<file path="config.mk">
export PLATFORM = asap7
export DESIGN_NAME = l2_ctrl_regs
export DESIGN_NICKNAME = d
export VERILOG_FILES = /design/src/rtl/l2_ctrl_regs_pkg.sv /design/src/rtl/l2_fwd_stall_slot.sv /design/src/rtl/l2_ctrl_regs.sv
export SDC_FILE = /design/constraint.sdc
export NUM_CORES = 1
export LEC_CHECK = 0
export BUFFER_PORTS_ARGS = -buffer_cell BUFx2_ASAP7_75t_R
export CAP_MARGIN = 20
export CORE_MARGIN = 1.5
export CORE_UTILIZATION = 50
export CORNER = BC
export CTS_CLUSTER_SIZE = 16
export DETAILED_ROUTE_END_ITERATION = 8
export PLACE_DENSITY = 0.83
export SKIP_LAST_GASP = 1
export SLEW_MARGIN = 5
export SYNTH_ARGS = -nofsm -noshare
export SYNTH_HDL_FRONTEND = slang
export SYNTH_HIERARCHICAL = 1
export SYNTH_MINIMUM_KEEP_SIZE = 0
export SYNTH_SLANG_ARGS = --single-unit
</file>
<file path="constraint.sdc">
# times in ps, capacitances in fF
create_clock -name clk -period 530 [get_ports clk]
set_input_delay 106 -clock clk [delete_from_list [all_inputs] [get_ports clk]]
set_output_delay 106 -clock clk [all_outputs]
set_load 10 [all_outputs]
</file>
<file path="src/rtl/l2_ctrl_regs_pkg.sv">
// Shared L2 cache control definitions: default geometry, index-width helper, flush FSM states.
// Latency: n/a (types and constants only).
// Backpressure: n/a.
package l2_ctrl_regs_pkg;

  localparam int unsigned L2_N_SETS  = 256;
  localparam int unsigned L2_N_WAYS  = 8;
  localparam int unsigned L2_N_REQS  = 4;
  localparam int unsigned L2_N_FWD   = 2;
  localparam int unsigned L2_N_FLAGS = 4;

  // Width of an index into n entries; never narrower than one bit.
  function automatic int unsigned idx_w(input int unsigned n);
    return (n > 1) ? $clog2(n) : 1;
  endfunction

  localparam int unsigned L2_SET_W  = idx_w(L2_N_SETS);
  localparam int unsigned L2_WAY_W  = idx_w(L2_N_WAYS);
  localparam int unsigned L2_REQS_W = idx_w(L2_N_REQS);

  typedef enum logic [1:0] {
    FL_IDLE = 2'd0,
    FL_WALK = 2'd1,
    FL_DONE = 2'd2
  } flush_state_e;

endpackage

</file>
<file path="src/rtl/l2_fwd_stall_slot.sv">
// One forward-stall slot: holds a request index and clears itself when a put retires that index.
// Latency: load and clear take effect on the next clock; match_o is combinational on the current put.
// Backpressure: none; the parent only loads an invalid slot, a loaded slot ignores further loads.
module l2_fwd_stall_slot #(
  parameter int unsigned IDX_W = 2
) (
  input  logic             clk,
  input  logic             rst,
  input  logic             load_i,
  input  logic [IDX_W-1:0] load_idx_i,
  input  logic             put_valid_i,
  input  logic [IDX_W-1:0] put_idx_i,
  input  logic             put_atomic_i,
  input  logic [IDX_W-1:0] put_atomic_idx_i,
  output logic             vld_o,
  output logic             match_o
);

  logic             vld_q, vld_d;
  logic [IDX_W-1:0] idx_q, idx_d;

  // Matching looks only at the registered slot, so a same-cycle load can never be retired.
  assign match_o = vld_q & put_valid_i &
                   ((idx_q == put_idx_i) | (put_atomic_i & (idx_q == put_atomic_idx_i)));
  assign vld_o   = vld_q;

  // Next slot contents: a retire clears the slot, a load fills an empty one.
  always_comb begin
    vld_d = vld_q;
    idx_d = idx_q;
    if (match_o) begin
      vld_d = 1'b0;
    end else if (load_i && !vld_q) begin
      vld_d = 1'b1;
      idx_d = load_idx_i;
    end
  end

  // Slot state register.
  always_ff @(posedge clk or negedge rst) begin
    if (!rst) begin
      vld_q <= 1'b0;
      idx_q <= '0;
    end else begin
      vld_q <= vld_d;
      idx_q <= idx_d;
    end
  end

endmodule

</file>
<file path="src/rtl/l2_ctrl_regs.sv">
// L2 control registers: flush set/way walker, request-entry credit counter, forward-stall slots, status flags.
// Latency: every register updates one clock after its inputs; full/idle/stall decodes are combinational on registers.
// Backpressure: none; alloc at empty and free at full saturate (sticky err[1:0] when L2_CTRL_REGS_ERR_EN is defined).
module l2_ctrl_regs
  import l2_ctrl_regs_pkg::*;
#(
  parameter  int unsigned N_SETS  = L2_N_SETS,
  parameter  int unsigned N_WAYS  = L2_N_WAYS,
  parameter  int unsigned N_REQS  = L2_N_REQS,
  parameter  int unsigned N_FWD   = L2_N_FWD,
  parameter  int unsigned N_FLAGS = L2_N_FLAGS,
  localparam int unsigned SET_W   = idx_w(N_SETS),
  localparam int unsigned WAY_W   = idx_w(N_WAYS),
  localparam int unsigned REQS_W  = idx_w(N_REQS),
  localparam int unsigned CNT_W   = $clog2(N_REQS + 1)
) (
  input  logic               clk,
  input  logic               rst,
  input  logic               flush_start,
  input  logic               flush_step,
  input  logic               flush_abort,
  output logic [SET_W-1:0]   flush_set,
  output logic [WAY_W-1:0]   flush_way,
  output logic               flush_busy,
  output logic               flush_done,
  input  logic               req_alloc,
  input  logic               req_free,
  output logic [CNT_W-1:0]   reqs_cnt,
  output logic               reqs_full,
  output logic               reqs_idle,
  input  logic               fwd_push,
  input  logic [REQS_W-1:0]  fwd_push_idx,
  output logic               fwd_stall,
  output logic               fwd_slots_full,
  input  logic               put_valid,
  input  logic [REQS_W-1:0]  put_idx,
  input  logic               put_atomic,
  input  logic [REQS_W-1:0]  put_atomic_idx,
  output logic               fwd_ended,
  input  logic               clr_fwd_ended,
  input  logic [N_FLAGS-1:0] flag_set,
  input  logic [N_FLAGS-1:0] flag_clr,
  output logic [N_FLAGS-1:0] flags
`ifdef L2_CTRL_REGS_ERR_EN
  ,
  output logic [1:0]         err
`endif
);

  localparam logic [SET_W-1:0] SET_LAST = SET_W'(N_SETS - 1);
  localparam logic [WAY_W-1:0] WAY_LAST = WAY_W'(N_WAYS - 1);
  localparam logic [CNT_W-1:0] CNT_MAX  = CNT_W'(N_REQS);

  flush_state_e       state_q;
  logic [SET_W-1:0]   set_q;
  logic [WAY_W-1:0]   way_q;
  logic               busy_q, done_q;
  logic [CNT_W-1:0]   cnt_q, cnt_d;
  logic               ended_q, ended_d;
  logic [N_FLAGS-1:0] flags_q, flags_d;
  logic [N_FWD-1:0]   slot_vld, slot_match, slot_load;
  logic               alloc_only, free_only;

  // Flush walker: IDLE -> WALK on start, one way per step, DONE for a single cycle after the last way.
  always_ff @(posedge clk or negedge rst) begin
    if (!rst) begin
      state_q <= FL_IDLE;
      set_q   <= '0;
      way_q   <= '0;
      busy_q  <= 1'b0;
      done_q  <= 1'b0;
    end else begin
      done_q <= 1'b0;
      case (state_q)
        FL_IDLE: begin
          if (flush_start) begin
            state_q <= FL_WALK;
            busy_q  <= 1'b1;
          end
        end
        FL_WALK: begin
          if (flush_abort) begin
            state_q <= FL_IDLE;
            busy_q  <= 1'b0;
            set_q   <= '0;
            way_q   <= '0;
          end else if (flush_step) begin
            if (way_q != WAY_LAST) begin
              way_q <= way_q + WAY_W'(1);
            end else if (set_q != SET_LAST) begin
              way_q <= '0;
              set_q <= set_q + SET_W'(1);
            end else begin
              state_q <= FL_DONE;
              done_q  <= 1'b1;
            end
          end
        end
        FL_DONE: begin
          state_q <= FL_IDLE;
          busy_q  <= 1'b0;
          set_q   <= '0;
          way_q   <= '0;
        end
        default: begin
          state_q <= FL_IDLE;
          busy_q  <= 1'b0;
          set_q   <= '0;
          way_q   <= '0;
        end
      endcase
    end
  end

  assign flush_set  = set_q;
  assign flush_way  = way_q;
  assign flush_busy = busy_q;
  assign flush_done = done_q;

  // Alloc and free in the same cycle cancel; one-sided requests saturate at the range ends.
  assign alloc_only = req_alloc & ~req_free;
  assign free_only  = req_free & ~req_alloc;

  // Next free-entry count.
  always_comb begin
    cnt_d = cnt_q;
    if (alloc_only && !reqs_full) begin
      cnt_d = cnt_q - CNT_W'(1);
    end else if (free_only && !reqs_idle) begin
      cnt_d = cnt_q + CNT_W'(1);
    end
  end

  assign reqs_full = (cnt_q == '0);
  assign reqs_idle = (cnt_q == CNT_MAX);
  assign reqs_cnt  = cnt_q;

  // Pick the lowest empty slot for a push; with no empty slot the push is lost.
  always_comb begin
    logic taken;
    taken     = 1'b0;
    slot_load = '0;
    for (int s = 0; s < N_FWD; s++) begin
      if (!slot_vld[s] && !taken) begin
        slot_load[s] = fwd_push;
        taken        = 1'b1;
      end
    end
  end

  for (genvar g = 0; g < N_FWD; g++) begin : g_slot
    l2_fwd_stall_slot #(.IDX_W(REQS_W)) u_slot (
      .clk              (clk),
      .rst              (rst),
      .load_i           (slot_load[g]),
      .load_idx_i       (fwd_push_idx),
      .put_valid_i      (put_valid),
      .put_idx_i        (put_idx),
      .put_atomic_i     (put_atomic),
      .put_atomic_idx_i (put_atomic_idx),
      .vld_o            (slot_vld[g]),
      .match_o          (slot_match[g])
    );
  end

  assign fwd_stall      = |slot_vld;
  assign fwd_slots_full = &slot_vld;

  // Sticky "a stalled forward was released" flag; software clear wins over a new release.
  always_comb begin
    ended_d = ended_q;
    if (clr_fwd_ended) begin
      ended_d = 1'b0;
    end else if (|slot_match) begin
      ended_d = 1'b1;
    end
  end

  // Per-bit flags: clear beats set, otherwise hold.
  assign flags_d = (flags_q | flag_set) & ~flag_clr;

  // Counter, ended and flag registers.
  always_ff @(posedge clk or negedge rst) begin
    if (!rst) begin
      cnt_q   <= CNT_MAX;
      ended_q <= 1'b0;
      flags_q <= '0;
    end else begin
      cnt_q   <= cnt_d;
      ended_q <= ended_d;
      flags_q <= flags_d;
    end
  end

  assign fwd_ended = ended_q;
  assign flags     = flags_q;

`ifdef L2_CTRL_REGS_ERR_EN
  logic [1:0] err_q;

  // Sticky misuse flags: bit0 alloc with no free entry, bit1 free with every entry already free.
  always_ff @(posedge clk or negedge rst) begin
    if (!rst) begin
      err_q <= 2'b00;
    end else begin
      err_q <= err_q | {free_only & reqs_idle, alloc_only & reqs_full};
    end
  end

  assign err = err_q;
`endif

endmodule

</file>
# --- Yosys cells after proc, flatten, opt, wreduce, memory -nomap -nowiden ---
# Index checks and enable logic that the tools add are counted.
word_totals:
  reg_bits: 29
  input_bits: 25
  output_inout_bits: 25
  wordCells: 107
classes:
  add_sub_neg: 4
  eq_ne: 15
  n_mux: 34
  n_bitwise: 18
  reduce_logical: 24
op_table:
  columns: ["op", "count"]
  rows:
  - ["$mux 8", 4]
  - ["$mux 3", 6]
  - ["$pmux 8 s2", 1]
  - ["$mux 1", 15]
  - ["$ne 3x3->1 const B", 5]
  - ["$mux 2", 5]
  - ["$add 8x1->8 const B", 1]
  - ["$and 1x1->1", 8]
  - ["$eq 2x2->1", 4]
  - ["$ne 8x8->1 const B", 1]
  - ["$reduce_and 2->1", 4]
  - ["$reduce_and 4->1", 2]
  - ["$reduce_bool 2->1", 4]
  - ["$add 3x1->3 const B", 2]
  - ["$pmux 3 s2", 1]
  - ["$logic_and 1x1->1", 5]
  - ["$not 1->1", 5]
  - ["$and 4x4->4", 1]
  - ["$logic_not 1->1", 4]
  - ["$ne 2x2->1 const B", 2]
  - ["$ne 4x4->1 const B", 1]
  - ["$not 4->4", 1]
  - ["$or 4x4->4", 1]
  - ["$pmux 2 s2", 1]
  - ["other kinds (9)", 11]

# --- Depth between registers and ports, before layout ---
depth:
  word_depth: 7
  depth_mapped: 6
  mapped_depth_nobuf: 6

# --- By module ---
# Netlist, hierarchy kept.
by_module_without_submodules:
  columns: ["mod", "n_inst", "cells_per_inst", "area_each_um2", "seq_area_each_um2"]
  rows:
  - ["l2_ctrl_regs", 1, 154, 20.587, 8.719]
  - ["l2_fwd_stall_slot", 2, 19, 2.960, 1.137]

# --- Least setup slack after synthesis ---
# No wires, ideal clock.
synth_path:
  path_type: "reg-to-output"
  from: "register cnt_q[2], in the netlist reqs_cnt[2]"
  to: "output port reqs_idle"
  arrival_time_ps: 149.7
  t_required_ps: 424.0
  slack_ps: 274.3
  path_stages_with_launch: 3
  n_path_buf: 0
  path_cell_list: "DFFASRHQNx1 INVx1 AND3x1"
synth_via:
  elab_chain_cells: 1
synth_rtl:
  columns: ["item", "line", "rtl"]
  rows:
  - ["start, declared", "l2_ctrl_regs.sv:58", "logic [CNT_W-1:0] cnt_q, cnt_d;"]
  - ["start signal, assigned", "l2_ctrl_regs.sv:189", "cnt_q <= cnt_d;"]
  - ["$eq 3x3->1", "l2_ctrl_regs.sv:135", "assign reqs_idle = (cnt_q == CNT_MAX);"]
  - ["end, declared", "l2_ctrl_regs.sv:30", "output logic reqs_idle,"]
# Every way passes these cells.

# --- Worst setup path in the final report ---
# Ends and elaborated chain as after synthesis.

==> reports/summary.txt <==
Dominant cells by area after synthesis = DFFASRHQNx1, INVx1, AO21x1
Power Dens Cells = 10200 nW/um^2
Gpl congestion = 0.550
GRT Residual Overflow = 0
Final period util = 0.508
Resize count post-CTS = 0
Placed inst area = 32.2 sq um
Most common cell after layout, fill and taps aside = BUFx2
Post-Syn Area = 26.5 sq um
IO Count = 50
Biggest area consumer among synthesized cells = DFFASRHQNx1
M3 Wirelength = 244 um
DRT M2 WL = 180 um
Clock Latency Late Sink = 36 ps
Distinct cell type count after synthesis = 37
Warnings, synthesis = 34
Cell Chain, Critical Path = INVx1 > AND3x1 > BUFx2
Wire length after detailed routing = 502 um
Worst-margin pin slew = 98.8 ps
Number of cells produced by synthesis = 192
H-tree Lvls = 2
Chip width = 10.3 um
Die H = 10.3 um
Layout Cells excl Fill = 320
Crit path kind = register to output pin
CTS Buf Count = 5
Final instance area = 32.8 sq um
Setup_tns = 0 ps
DR vias = 1969
Critical path startpoint category = register
Fin crit period = 269 ps
Antenna cells = 0
Hold Crit Class = register to register
Nets = 293
DRC = 0
M4 wire length = 53 um
CTS sink cnt = 29
Rel. slew slack = 0.691
Post-synth top area share = 0.415
Leakage Power = 16.1 nW
Die area = 106 sq um
CTS root buffer = BUFx2
Register area share after synthesis = 0.415
Worst hold slack = 39.0 ps
Final hold violations = 0
Avg WL per Cell = 1.57 um
Total track usage = 0.0581
Std cell rows = 26
Nature of the critical path endpoint = output pin
Vias/cell = 6.15
Largest net degree at the start of global routing = 30
Starting Density = 0.522
Syn_area_per_cell = 0.138 sq um
Pins Over Slew Limit = 0
Max incr delay on CP = 59 ps
Data required, critical path = 424 ps
Switching Fraction = 0.452
P_int = 0.184 mW
Setup bufs post-CTS = 0
Final setup viols = 0
Detailed Place HPWL = 398 um
First-pass GRT wire length = 814 um
Core box area = 50.8 sq um
CP Max Fanout = 6
CTS tree = done
Number of DRC markers in iteration 0 = 42
Hold bufs inserted after CTS = 0
Status = finished, final reports clean
Primary FF master, synth = DFFASRHQNx1
RSZ-0062 raised after global routing = no
Clock power share = 0.151
Share of cells above drive strength 1 = 0.366
Slowest CP cell = DFFASRHQNx1
Crit path DAT = 163 ps
Flops & latches, synth = 29
Placed insts = 313
Clock skew = 2.72 ps
Net Sw Power = 0.152 mW
Drt first pass iters = 2
Flop pwr share = 0.338
Highest Signal Layer = M5
Clk slew on worst S/H paths = 20 ps
PortBufs = 49
Peak Freq = 3710 MHz
Post-synth ARST share = 1.00
Antenna-violating nets left = 0
Peak VDD IR = 0.00196 V
Max-Cap Viols = 0
Commonest non-fill, non-tap cells in the layout = BUFx2, INVx1, DFFASRHQNx1, TIEHIx1
Combinational power share = 0.511
Max clock buf depth = 2
Vias in the first global route = 1803
Syn-to-layout area delta = 23.8%
## final timing paths
check | start | slack [ps] | cells after the start | endpoint
max | reqs_cnt[2]$_DFFE_PN1P_ | 261 | 3 | reqs_idle
min in group asynchronous | rst | 81 | 1 | flush_set[2]$_DFFE_PN0P_
max reg2reg | flush_set[0]$_DFFE_PN0P_ | 318 | 4 | flush_set[1]$_DFFE_PN0P_
max in group asynchronous | rst | 400 | 1 | reqs_cnt[2]$_DFFE_PN1P_
min | fwd_ended$_DFFE_PN0P_ | 39 | 1 | fwd_ended$_DFFE_PN0P_
min reg2reg | fwd_ended$_DFFE_PN0P_ | 39 | 1 | fwd_ended$_DFFE_PN0P_
## kinds of logic after synthesis
| group | synth area share |
|---|---|
| flip-flops | 0.415 |
| AND/OR/NAND/NOR | 0.212 |
| buffers and inverters | 0.0858 |
| AO/OA/AOI/OAI | 0.219 |
| other | 0.00495 |
| XOR/XNOR | 0.0638 |
## sequential cells by signal (all words and copies together) (netlist names)
| register | flops |
|---|---|
| g_slot.u_slot/vld_o | 2 |
| flush_busy | 1 |
| flush_done | 1 |
| flags | 4 |
| state_q | 2 |
| g_slot.u_slot/idx_q | 4 |
| flush_set | 8 |
| flush_way | 3 |
| fwd_ended | 1 |
| reqs_cnt | 3 |
## synth_stat cells, drive strengths merged, types with 4 or more instances
cell type,n
OR2,5
AO32,4
INV,37
AND2,11
AND3,9
DFFASRHQN,29
BUF,6
NAND2,4
XOR2,8
AO21,15
NOR2,12
OR3,8
OA21,10
AND4,4
## layout make-up
class	count	area (sq um)
Multi-Input combinational cell	117	13.1
Tap cell	52	1.52
Inverter	37	1.74
Clock buffer	7	0.612
Fill cell	306	18.0
Timing Repair Buffer	49	3.57
Tie cell	29	1.27
Sequential cell	29	11.0
## stage by stage
stage,setup slack [ps],util,power (mW)
2_1_floorplan,274,-,0.258
3_3_place_gp,300,0.634,0.286
3_5_place_dp,299,0.634,0.288
4_1_cts,261,0.646,0.338
5_1_grt,254,0.646,0.346
6_report,261,0.646,0.336
## power groups by stage
stage	clock, mW	sequential [mW]	combinational [mW]
after floorplan	0	0.112	0.146
after global placement	0	0.116	0.171
after detailed placement	0	0.116	0.172
after CTS	0.0512	0.114	0.172
after global routing	0.0530	0.116	0.178
final	0.0507	0.114	0.172
## layer usage
metal | track usage | vias up
M4 | 0.0279 | 30
M5 | 0.0235 | 0
M7 | 0 | -
M2 | 0.119 | 1044
M3 | 0.114 | 138
M1 | - | 757
M6 | 0 | 0
## worst max-delay path: cells and delay by family (launching register included)
family                 cells  cell delay, ps
DFF                        1              59
and+or+nand+nor            1              20
buffers and inverters      2              47
Power figures use the tool's default switching activity.
